File: src/rtl/spi_target.sv
// rtl/spi_target.sv - SPI target with one-byte transmit buffer and selectable CPOL/CPHA
//
// Purpose: byte-oriented SPI target sampled entirely in the system clock domain.
// sclk, cs and pico pass through two-flop synchronizers and sclk edges are found
// by comparing the synchronized level with its previous value, so sclk must run
// at clock/8 or slower.
//
// Ports:
//   clock, reset        system clock (rising edge) and async active-low reset
//   sclk, pico, cs      SPI serial clock, controller data in, active-low select
//   poci, poci_oe       target data out and its pin enable (enable only when selected)
//   tx_data, tx_valid   byte offered to the one-entry transmit buffer
//   tx_ready            buffer can take a byte this cycle
//   rx_data, rx_valid   last complete received byte; rx_valid pulses one cycle after it updates
//   underrun            pulses when a byte is loaded while the buffer is empty (0x00 sent)
//   busy                high while selected
module spi_target #(
  parameter logic CPOL = 1'b0,
  parameter logic CPHA = 1'b0
) (
  input  logic       clock,
  input  logic       reset,
  input  logic       sclk,
  input  logic       pico,
  input  logic       cs,
  output logic       poci,
  output logic       poci_oe,
  input  logic [7:0] tx_data,
  input  logic       tx_valid,
  output logic       tx_ready,
  output logic [7:0] rx_data,
  output logic       rx_valid,
  output logic       underrun,
  output logic       busy
);

  localparam logic IDLE     = 1'b0;
  localparam logic SELECTED = 1'b1;

  logic       sclk_meta, sclk_sync, sclk_prev;
  logic       cs_meta, cs_sync;
  logic       pico_meta, pico_sync;
  logic [1:0] warm;
  logic       armed;
  logic       state;
  logic [2:0] bit_cnt;
  logic [6:0] shift_in;
  logic [7:0] out_reg;
  logic [7:0] buf_data;
  logic       buf_full;
  logic       rx_pend;

  logic lead_edge, trail_edge, sample_edge, shift_edge;
  logic active, go_select, leave;
  logic do_sample, do_load, do_shift, accept;

  assign lead_edge   = (sclk_sync != CPOL) && (sclk_prev == CPOL);
  assign trail_edge  = (sclk_sync == CPOL) && (sclk_prev != CPOL);
  assign sample_edge = CPHA ? trail_edge : lead_edge;
  assign shift_edge  = CPHA ? lead_edge : trail_edge;

  // armed only after the synchronizer holds a real pin value that was high, so
  // a cs held low across reset release does not start a transfer.
  assign go_select = (state == IDLE) && armed && !cs_sync;
  assign leave     = (state == SELECTED) && cs_sync;
  assign active    = (state == SELECTED) && !cs_sync;

  assign do_sample = active && sample_edge;
  // A shift edge seen with the bit counter at 0 starts a new byte: for CPHA=1 it
  // is the first edge of the byte, for CPHA=0 it follows the 8th sample.
  assign do_load   = (!CPHA && go_select) || (active && shift_edge && (bit_cnt == 3'd0));
  assign do_shift  = active && shift_edge && (bit_cnt != 3'd0);

  // The slot freed by a load can be refilled in the same cycle.
  assign tx_ready = !buf_full || do_load;
  assign accept   = tx_valid && tx_ready;

  assign busy    = (state == SELECTED);
  assign poci_oe = busy;
  assign poci    = busy && out_reg[7];

  always_ff @(posedge clock or negedge reset) begin
    if (!reset) begin
      sclk_meta <= CPOL;
      sclk_sync <= CPOL;
      sclk_prev <= CPOL;
      cs_meta   <= 1'b1;
      cs_sync   <= 1'b1;
      pico_meta <= 1'b0;
      pico_sync <= 1'b0;
      warm      <= 2'b00;
      armed     <= 1'b0;
    end else begin
      sclk_meta <= sclk;
      sclk_sync <= sclk_meta;
      sclk_prev <= sclk_sync;
      cs_meta   <= cs;
      cs_sync   <= cs_meta;
      pico_meta <= pico;
      pico_sync <= pico_meta;
      warm      <= {warm[0], 1'b1};
      armed     <= armed || (warm[1] && cs_sync);
    end
  end

  always_ff @(posedge clock or negedge reset) begin
    if (!reset) begin
      state    <= IDLE;
      bit_cnt  <= 3'd0;
      shift_in <= 7'd0;
      rx_data  <= 8'h00;
      rx_pend  <= 1'b0;
      rx_valid <= 1'b0;
    end else begin
      if (go_select) begin
        state <= SELECTED;
      end else if (leave) begin
        state <= IDLE;
      end

      rx_pend  <= 1'b0;
      rx_valid <= rx_pend;
      if (leave) begin
        bit_cnt <= 3'd0;
      end else if (do_sample) begin
        bit_cnt  <= bit_cnt + 3'd1;
        shift_in <= {shift_in[5:0], pico_sync};
        if (bit_cnt == 3'd7) begin
          rx_data <= {shift_in, pico_sync};
          rx_pend <= 1'b1;
        end
      end
    end
  end

  always_ff @(posedge clock or negedge reset) begin
    if (!reset) begin
      out_reg  <= 8'h00;
      buf_data <= 8'h00;
      buf_full <= 1'b0;
      underrun <= 1'b0;
    end else begin
      underrun <= do_load && !buf_full;
      if (do_load) begin
        out_reg <= buf_full ? buf_data : 8'h00;
      end else if (do_shift) begin
        out_reg <= {out_reg[6:0], 1'b0};
      end

      if (accept) begin
        buf_data <= tx_data;
        buf_full <= 1'b1;
      end else if (do_load) begin
        buf_full <= 1'b0;
      end
    end
  end

endmodule

File: config.mk
export PLATFORM = asap7
export DESIGN_NAME = spi_target
export DESIGN_NICKNAME = d
export VERILOG_FILES = /design/src/rtl/spi_target.sv
export SDC_FILE = /design/constraint.sdc
export NUM_CORES = 1
export LEC_CHECK = 0
export CORE_MARGIN = 2
export CORE_UTILIZATION = 35
export CORNER = TC
export DETAILED_ROUTE_END_ITERATION = 8
export DONT_BUFFER_PORTS = 1
export GPL_TIMING_DRIVEN = 0
export SLEW_MARGIN = 25
export SYNTH_ARGS = -nofsm -noshare
export SYNTH_HDL_FRONTEND = slang
export SYNTH_SLANG_ARGS = --single-unit
File: constraint.sdc
# times in ps, capacitances in fF
create_clock -name clock -period 310 [get_ports clock]
set_input_delay 77.5 -clock clock [delete_from_list [all_inputs] [get_ports clock]]
set_output_delay 77.5 -clock clock [all_outputs]
set_load 2 [all_outputs]
After elaboration in Yosys (flattened, before gate mapping)
Index checks and enable logic that the tools add are counted.
Word-level totals
  register bits: 49
  input bits: 14
  word-level logic and storage cells: 64
  output and inout port bits: 14
Operators by class
  $add $sub $neg: 1
  muxes and demuxes: 12
  reduce and logical (&&, ||, !) cells: 27
  bitwise operators: 4
  equality and inequality tests: 1
Operator list (count)
  $mux 8: 3
  $logic_and 1x1->1: 14
  $reduce_bool 2->1: 4
  $mux 1: 7
  $mux 3: 2
  $not 1->1: 4
  $add 3x1->3 const B: 1
  $eq 3x3->1 const B: 1
  $logic_not 3->1: 1
  $logic_or 1x1->1: 3
  $reduce_and 3->1: 1
  $reduce_bool 3->1: 1
  $logic_not 1->1: 2
  $reduce_and 2->1: 1

Logic depth before layout (Yosys ltp)
Gate-level depths: netlist (run 1).
  depth after elaboration: 8
  mapped depth: 10
  gate-level depth less buffers: 7

Worst setup path before layout (run 1)
No wires, ideal clock.
  kind: reg-to-reg
  start point: register cs_sync
  end point: register rx_data[0]
  setup time: 18.8 ps
  cell stages (with the launch flop): 10
  path slack: 24.3 ps
  path buffers: 3
  period minus slack after synthesis: 285.7 ps
  required time: 291.2 ps
  data arrival time: 266.9 ps
  path through: DFFASRHQNx1 BUFx6f INVx4 OR4x1 BUFx6f OR3x1 OR2x6 INVx6 BUFx12f OA21x2
Between the ends
  longest elaborated chain between the ends: 4
  elaborated cells on any way between the ends: 6
  classes of those cells: bitwise: 1; reduce/logical: 5
RTL lines
  start, declared: RTL line 41  | logic cs_meta, cs_sync;
  start signal, assigned: RTL line 98  | cs_sync <= cs_meta;
  $logic_not 1->1: RTL line 66  | assign active = (state == SELECTED) && !cs_sync;
  $logic_and 1x1->1: RTL line 66
  $logic_and 1x1->1: RTL line 68  | assign do_sample = active && sample_edge;
  $reduce_and 3->1 (no source line) *
  end signal, assigned: RTL line 129  | rx_data <= {shift_in, pico_sync};
  end, declared: RTL line 31  | output logic [7:0] rx_data,
Every way passes the cells marked *; elsewhere a longest branch is shown, timed or not.
A chain may end at the register's enable or synchronous reset.

Final worst setup path (run 1)
  start point: register bit_cnt[2]
  end point: output tx_ready
Between the ends
  longest elaborated chain between the ends: 4
RTL lines
  start, declared: RTL line 46  | logic [2:0] bit_cnt;
  start signal, assigned: RTL line 126  | bit_cnt <= bit_cnt + 3'd1;
  $logic_not 3->1: RTL line 71  | assign do_load = (!CPHA && go_select) || (active && shift_edge && (bit_cnt == 3'd0));
  $logic_and 1x1->1: RTL line 71
  $logic_or 1x1->1: RTL line 71
  $logic_or 1x1->1: RTL line 75  | assign tx_ready = !buf_full || do_load;
  end, declared: RTL line 30  | output logic tx_ready,
No other way between the ends.

==> results of run 1 <==
==> synthesized netlist by cell type <==
cell type,number
INVx1,24
OA21x2,19
DFFASRHQNx1,49
TIEHIx1,1
NOR2x1,1
NAND2x1,18
AND4x1,1
BUFx2,4
BUFx6f,2
NAND3x1,1
AOI21x1,14
AND2x2,10
BUFx12f,1
INVx4,1
BUFx3,2
OR3x1,9
OAI21x1,3
OR2x6,1
OR4x1,2
AND3x1,2
OR5x1,1
OA33x2,1
AO32x1,1
AO21x1,4
INVx6,1
OA211x2,8
OA31x2,1
==> power groups by stage <==
| stage | combinational, W | sequential (W) | clock (W) |
|---|---|---|---|
| 2_1_floorplan | 0.0000693 | 0.000215 | 0 |
| 3_3_place_gp | 0.0000740 | 0.000218 | 0 |
| 3_5_place_dp | 0.0000752 | 0.000219 | 0 |
| 4_1_cts | 0.0000844 | 0.000212 | 0.0000924 |
| 5_1_grt | 0.0000925 | 0.000214 | 0.0000969 |
| 6_report | 0.0000869 | 0.000211 | 0.0000893 |
==> routing by layer <==
metal  share of wire (%)  wire length, µm
M7                     0                0
M4                   8.6               42
M2                    44              213
M6                     0                0
M5                   4.3               21
M3                    43              210
==> layout make-up <==
type / count / area, µm²
Clock buffer: 7 / 0.6124
Fill cell: 467 / 48.17
Inverter: 26 / 1.283
Timing Repair Buffer: 12 / 1.400
Sequential cell: 49 / 18.57
Multi-Input combinational cell: 97 / 9.944
Clock inverter: 1 / 0.07290
Buffer: 9 / 1.035
Tie cell: 50 / 2.187
Tap cell: 68 / 1.983
==> repair_timing <==
action / 4_1_cts / 5_1_grt
pin swaps: 2 / 0
hold buffers: 4 / 0
endpoints found under the setup margin: 1 / 10
gates resized for setup: 2 / 1
setup buffers: 4 / 2
endpoints found under the hold margin: 52 / 0
cloned: 0 / 0
==> worst reg2reg max path, stage by stage, from the launching register on <==
cell	delay, ps
DFFASRHQNx1	66
BUFx6f	22
INVx4	9
OR4x1	39
BUFx6f	25
OR3x1	38
OR2x6	31
INVx6	13
BUFx12f	23
OA21x2	21
==> kinds of logic after synthesis <==
logic type / synth area share, %
AOI/OAI and AO/OA: 18.44
buffers and inverters: 7.376
DFF: 60.24
other: 0.1418
and+or+nand+nor: 13.81
==> per-stage QoR <==
| stage | std cells | TNS, ps | hold WS, ps | setup slack, ps |
|---|---|---|---|---|
| after detailed placement | 299 | 0 | 47.36 | 13.04 |
| after CTS | 315 | 0 | 10.28 | 2.592 |
| after global placement | 299 | 0 | 46.90 | 13.54 |
| final | 319 | 0 | 12.62 | 9.042 |
| after floorplan | 231 | 0 | 46.63 | 24.32 |
| after global routing | 319 | -3.658 | 7.129 | -3.658 |
==> worst min-delay path by stage <==
| stage | cells after the start | end |
|---|---|---|
| after global routing | 1 | sclk_meta$_DFF_PN0_ |
| final | 1 | sclk_meta$_DFF_PN0_ |
| after CTS | 1 | sclk_meta$_DFF_PN0_ |
| after detailed placement | 1 | cs_sync$_DFF_PN1_ |
| after floorplan | 1 | cs_sync$_DFF_PN1_ |
| after global placement | 1 | cs_sync$_DFF_PN1_ |
==> results.toml, run 1 <==
[status]
status = "finished clean"

[pwr]
p_total_w = 0.0003874
combPwrFrac_pct = 22.4
irDropWorstVdd_mv = 2.476
p_clk_share_pct = 23.1
p_sw_share_pct = 31.86
power.density_mw_per_mm2 = 10450
switchingPower_w = 0.0001234
power.internal_w = 0.0002640
power.leakage_nw = 24.75
seq_power_share_pct = 54.5

[placement]
dpl_cell_area_um2 = 34.96
gp_routability_congestion = 0.5155
io_buffers = 0
hpwl_um = 349.2

[layout]
final_cell_mix = "TIEHIx1, DFFASRHQNx1, INVx1"
fin_area_um2 = 37.09
drive_gt1_share_pct = 28.69
fin_util_pct = 43.50
diodes = 0
finalNetCount = 264
final_common_cell = "TIEHIx1"
area_growth_pct = 20.28

[worst_setup_path]
critical_path_required_ps = 233
startpoint = "bit_cnt[2]$_DFFE_PN0P_"
cp-start-kind = "flip-flop"
path_delay_family = "simple AND/OR/NAND/NOR gates"
crit_slowest_cell = "DFFASRHQNx1"
timing.critical_path.cells = "NAND3x1 -> OR5x1 -> NAND2x1"
reg2regPathDepth = 9
critPathArrivalTime_ps = 223
crit-reg2reg-launch = "cs_sync$_DFF_PN1_"
slowest_delay_ps = 74
critPathBufInv = 0
r2r_slack_ps = 10
path_max_fanout = 2
r2r_end = "rx_data[2]$_DFFE_PN0P_"
cp.depth = 3
crit_end = "tx_ready"
end_kind = "output port"
critPathKind = "reg2out"

[global_route]
grt_util_all_layers_pct = 3.454
overflow = 0
grt_pass1_vias = 1591
grt_max_degree = 50
grtUsagem4_pct = 1.522
grtUsagem2_pct = 8.413
use_m3_pct = 5.849
grt_pass1_wl_um = 816
busiest_layer = "M2"

[clock_tree]
clk_pin_slew_ps = 45
htree_levels = 2
clock_latency_ps = 57
cts_tree = "done"
cts_buffers = 5
root_buffer = "BUFx2"
cts_sinks = 49
cts_max_path_buffers = 2

[logic_synthesis]
synth_area_leaders = "DFFASRHQNx1, OA21x2, AOI21x1"
ys_warn_count = 1
syn_area_um2 = 30.84
syn_area_per_cell_um2 = 0.1694
synthCells = 182
seq_area_frac_synth_pct = 60.24
synth_largest_area_cell = "DFFASRHQNx1"
ys_ff_latch = 49
synth_top_area_share_pct = 60.24
synth.distinct_cells = 27

[timing]
setup_viol = 0
period_share_pct = 97.08
tightestPinTransition_ps = 82.37
worst_clock_skew_ps = 6.992
drv_slew = 0
clock.fmax_mhz = 3323
slew_headroom_pct = 74.26
finalCriticalPeriod_ps = 301.0
rsz0062_at_grt = "true"
hold_violations = 0

[min_path]
min_from = "sclk"
hold_path_class = "in2reg"

[die]
die_y_um = 13.39
die_area_um2 = 179.2
ios = 28
coreArea_um2 = 85.26
fp.dieW_um = 13.39
row_count = 34
start_util_pct = 36.17

[drt]
wl_um = 488
first_pass_iters = 3
post_drt_wl_per_cell_um = 1.530
via_count = 1803
ant_nets = 0
drcViolationCount = 0
drt_iter0_markers = 39
via_per_inst = 5.652

[run]
cap_violations = 0
Power figures use the tool's default switching activity.
==> run 2, diff against run 1 <==
--- a/config.mk
+++ b/config.mk
@@ -6,11 +6,13 @@
 export NUM_CORES = 1
 export LEC_CHECK = 0
 export CORE_MARGIN = 2
-export CORE_UTILIZATION = 35
+export CORE_UTILIZATION = 60
 export CORNER = TC
 export DETAILED_ROUTE_END_ITERATION = 8
 export DONT_BUFFER_PORTS = 1
 export GPL_TIMING_DRIVEN = 0
+export PLACE_DENSITY = 0.78
+export RECOVER_POWER = 100
 export SLEW_MARGIN = 25
 export SYNTH_ARGS = -nofsm -noshare
 export SYNTH_HDL_FRONTEND = slang
==> run 2 against run 1 <==
Effect of this change: die area shrank 30%; combinational power is 0.5% lower; critical path type unchanged; largest power group unchanged; flip-flop and latch count unchanged; core utilization rose by 33 points.
==> results.toml, run 2 (synthesis results as in run 1) <==
[drt]
ant_nets = 0
first_pass_iters = 3
post_drt_wl_per_cell_um = 1.638
via_per_inst = 6.166
wl_um = 493
via_count = 1856
drt_iter0_markers = 57
drcViolationCount = 0

[worst_setup_path]
timing.critical_path.cells = "BUFx6f -> INVx4 -> OR5x1 -> NAND2x1"
path_delay_family = "simple AND/OR/NAND/NOR gates"
end_kind = "output port"
critPathArrivalTime_ps = 226
slowest_delay_ps = 65
critPathBufInv = 2
crit_slowest_cell = "DFFASRHQNx1"
critPathKind = "reg2out"
cp-start-kind = "flip-flop"
critical_path_required_ps = 233
path_max_fanout = 5

[timing]
finalCriticalPeriod_ps = 303.9
setup_viol = 0
tns_ps = 0
period_share_pct = 98.04
holdWs_ps = 15.08
clock.fmax_mhz = 3290
hold_violations = 0
rsz0062_at_grt = "true"
slew_headroom_pct = 33.31
drv_slew = 0
worst_clock_skew_ps = 5.459
tightestPinTransition_ps = 213.4

[global_route]
grt_max_degree = 50
grt_pass1_wl_um = 812
grt_pass1_vias = 1656
grt_util_all_layers_pct = 5.003
overflow = 0

[placement]
io_buffers = 0
dpl_cell_area_um2 = 34.44
gp_routability_congestion = 0.5229
hpwl_um = 370.6

[layout]
fin_area_um2 = 36.39
final_common_cell = "TIEHIx1"
fin_util_pct = 76.21
area_growth_pct = 18.01
final_cell_mix = "TIEHIx1, DFFASRHQNx1, INVx1"
finalNetCount = 264
drive_gt1_share_pct = 28.69
diodes = 0

[pwr]
combPwrFrac_pct = 21.3
p_total_w = 0.0004052
seq_power_share_pct = 52.5
irDropWorstVdd_mv = 3.225
power.density_mw_per_mm2 = 11130
power.internal_w = 0.0002824
p_clk_share_pct = 26.2
switchingPower_w = 0.0001228
power.leakage_nw = 24.44
p_sw_share_pct = 30.31

[die]
die_y_um = 11.17
row_count = 25
fp.dieW_um = 11.17
ios = 28
die_area_um2 = 124.7
coreArea_um2 = 47.75
start_util_pct = 64.58

[clock_tree]
htree_levels = 2
cts_sinks = 49
clock_latency_ps = 56
cts_buffers = 5
cts_tree = "done"
clk_pin_slew_ps = 39
cts_max_path_buffers = 2
root_buffer = "BUFx2"

[run]
cap_violations = 0

[min_path]
hold_path_class = "in2reg"

[status]
status = "finished clean"
[run 2: changes by cell type in the layout (fill, tap and decap cells not counted), sizes merged]
cell	previous run	this run
INV	27	26
BUF	28	29
[run 2: metal layers]
metal  up-vias  part of all wire (%)  track usage [%]  wire, µm
M1         681                     -                -         -
M2        1049                    37            11.20       181
M3         111                    48            9.567       237
M4          15                    12            2.643        60
M5           0                   2.4            1.093        12
M6           0                     0                0         0
M7           -                     0                0         0
[run 2: final timing paths]
path	from	endpoint	slack (ps)	cells after the start
setup reg to reg	cs_sync$_DFF_PN1_	rx_data[7]$_DFFE_PN0P_	8	9
setup / recovery	cs_sync$_DFF_PN1_	tx_ready	6	4
max in group asynchronous	reset	cs_sync$_DFF_PN1_	156	1
hold / removal	pico	pico_meta$_DFF_PN0_	15	1
hold reg to reg	warm[1]$_DFF_PN0_	armed$_DFF_PN0_	44	1
min in group asynchronous	reset	shift_in[3]$_DFFE_PN0P_	55	1
[run 2: timing repair]
action,4_1_cts,5_1_grt
gates resized for setup,2,1
pin swaps,2,2
endpoints found under the setup margin,1,6
hold endpoints to repair,52,0
hold buffers,4,0
setup buffers,3,5
[run 2: metrics by stage]
| stage | setup WS, ps | std cells |
|---|---|---|
| after floorplan | 24.32 | 231 |
| after global placement | 14.79 | 281 |
| after detailed placement | 12.61 | 281 |
| after CTS | 0.5834 | 296 |
| after global routing | -2.478 | 301 |
| final | 6.068 | 301 |
[run 2: final cells by class]
cell class,count,area (µm²)
sequential,49,18.57
fill,259,11.36
multi-input combinational,97,9.944
tie,50,2.187
tap,50,1.458
inverter,26,1.283
buffer,9,1.035
timing repair buffer,12,0.9914
clock buffer,8,0.9185
[run 2: power groups by stage]
stage	logic (W)	registers (W)	clock network, W
after floorplan	0.0000693	0.000215	0
after global placement	0.0000734	0.000218	0
after detailed placement	0.0000756	0.000219	0
after CTS	0.0000848	0.000212	0.000107
after global routing	0.0000914	0.000214	0.000112
final	0.0000865	0.000213	0.000106
==> run 3, diff against run 2 <==
==> constraint.sdc (replaced) <==
# times in ps, capacitances in fF
create_clock -name clock -period 308 [get_ports clock]
set_input_delay 77 -clock clock [delete_from_list [all_inputs] [get_ports clock]]
set_output_delay 77 -clock clock [all_outputs]
set_load 2 [all_outputs]
==> run 3 against run 2 <==
Effect of this change: routed wire length up 1.2%; die area unchanged; clock-buffer cell count unchanged; worst setup slack worse by 1.7 ps; clock skew down 0.081 ps; first-iteration DRC count up 7.0%; highest routed layer unchanged.
==> results.toml, run 3 (synthesis results as in run 1) <==
[placement]
hpwl_um = 370.6
dp_cells = 281
io_buffers = 0
gp_routability_congestion = 0.5229

[worst_setup_path]
cp-start-kind = "flip-flop"
critPathBufInv = 2
crit_slowest_cell = "DFFASRHQNx1"
slowest_delay_ps = 65
path_max_fanout = 5
path_delay_family = "simple AND/OR/NAND/NOR gates"
critical_path_required_ps = 231
end_kind = "output port"
cp.depth = 4
critPathArrivalTime_ps = 227
critPathKind = "reg2out"
timing.critical_path.cells = "BUFx6f -> INVx4 -> OR5x1 -> NAND2x1"
reg2regPathDepth = 9

[timing]
setup_viol = 0
clock.fmax_mhz = 3294
hold_violations = 0
finalCriticalPeriod_ps = 303.6
holdWs_ps = 14.61
rsz0062_at_grt = "true"
slew_headroom_pct = 33.62
tightestPinTransition_ps = 212.4
worst_clock_skew_ps = 5.377
period_share_pct = 98.57
drv_slew = 0

[layout]
drive_gt1_share_pct = 29.25
final_cells = 303
finalNetCount = 266
diodes = 0
area_growth_pct = 18.58
final_cell_mix = "TIEHIx1, DFFASRHQNx1, INVx1"
final_common_cell = "TIEHIx1"

[global_route]
grt_util_all_layers_pct = 5.008
overflow = 0
grt_pass1_wl_um = 813
grt_max_degree = 50
grt_pass1_vias = 1659

[die]
ios = 28
die_y_um = 11.17
fp.dieW_um = 11.17
start_util_pct = 64.58
row_count = 25
die_area_um2 = 124.7
coreArea_um2 = 47.75

[drt]
drcViolationCount = 0
via_count = 1892
ant_nets = 0
first_pass_iters = 3
drt_iter0_markers = 61
post_drt_wl_per_cell_um = 1.647
wl_um = 499
via_per_inst = 6.244

[pwr]
power.internal_w = 0.0002844
power.leakage_nw = 24.81
combPwrFrac_pct = 21.4
switchingPower_w = 0.0001239
seq_power_share_pct = 52.4
p_sw_share_pct = 30.33
irDropWorstVdd_mv = 3.251
p_clk_share_pct = 26.2
power.density_mw_per_mm2 = 11170

[clock_tree]
cts_sinks = 49
clk_pin_slew_ps = 39
cts_tree = "done"
htree_levels = 2
cts_max_path_buffers = 2
clock_latency_ps = 56
root_buffer = "BUFx2"
cts_buffers = 5

[min_path]
hold_path_class = "in2reg"
whs_path_depth = 1

[run]
cap_violations = 0

[status]
status = "finished clean"
-- run 3: stage by stage --
stage	worst slack (ps)	setup TNS [ps]	total power, W	util (%)	area [µm²]
finish	4.413	0	0.0004083	76.58	36.57
global route	-3.990	-3.990	0.0004208	76.58	36.57
CTS	0.1540	0	0.0004069	75.30	35.95
detailed placement	10.61	0	0.0002968	72.12	34.44
global placement	12.79	0	0.0002935	72.12	34.44
floorplan	22.32	0	0.0002863	-	32.98
-- run 3: layout make-up --
class                   count  area, µm²
plain buffers               9      1.035
inverters                  26      1.283
repair buffers             14      1.166
fillers                   257      11.18
multi-input cells          97      9.944
tie cells                  50      2.187
clock buffers               8     0.9185
well taps                  50      1.458
flip-flops and latches     49      18.57
-- run 3: repair_timing --
action | CTS | global route
hold endpoints to repair | 52 | 0
gates resized for setup | 3 | 0
setup endpoints to repair | 1 | 8
setup buffers | 3 | 7
pin swaps | 2 | 2
hold buffers | 4 | 0
-- run 3: routing by layer --
| layer | global-route usage [%] | wire length [µm] | up-vias |
|---|---|---|---|
| M1 | - | - | 685 |
| M2 | 11.23 | 184 | 1068 |
| M3 | 9.567 | 239 | 122 |
| M4 | 2.643 | 62 | 17 |
| M5 | 1.093 | 13 | 0 |
| M6 | 0 | 0 | 0 |
| M7 | 0 | 0 | - |
-- run 3: worst reg2reg max path: stages, from the launching register on --
cell	delay, ps
DFFASRHQNx1	65
BUFx6f	22
INVx4	9
OR5x1	49
BUFx3	24
AO21x1	21
BUFx3	25
BUFx3	31
NAND2x1	16
OA21x2	23
-- run 3: final timing paths --
check,startpoint,end,slack (ps)
max,cs_sync$_DFF_PN1_,tx_ready,4
min,pico,pico_meta$_DFF_PN0_,15
max reg2reg,cs_sync$_DFF_PN1_,buf_data[6]$_DFFE_PN0P_,7
min reg2reg,warm[1]$_DFF_PN0_,armed$_DFF_PN0_,44
max in group asynchronous,reset,cs_sync$_DFF_PN1_,156
min in group asynchronous,reset,shift_in[3]$_DFFE_PN0P_,54
-- run 3: power groups by stage --
stage                     clock [W]  combinational [W]  sequential [W]
final                      0.000107          0.0000874        0.000214
after CTS                  0.000108          0.0000854        0.000214
after global placement            0          0.0000739        0.000220
after global routing       0.000113          0.0000923        0.000216
after floorplan                   0          0.0000698        0.000216
after detailed placement          0          0.0000761        0.000221
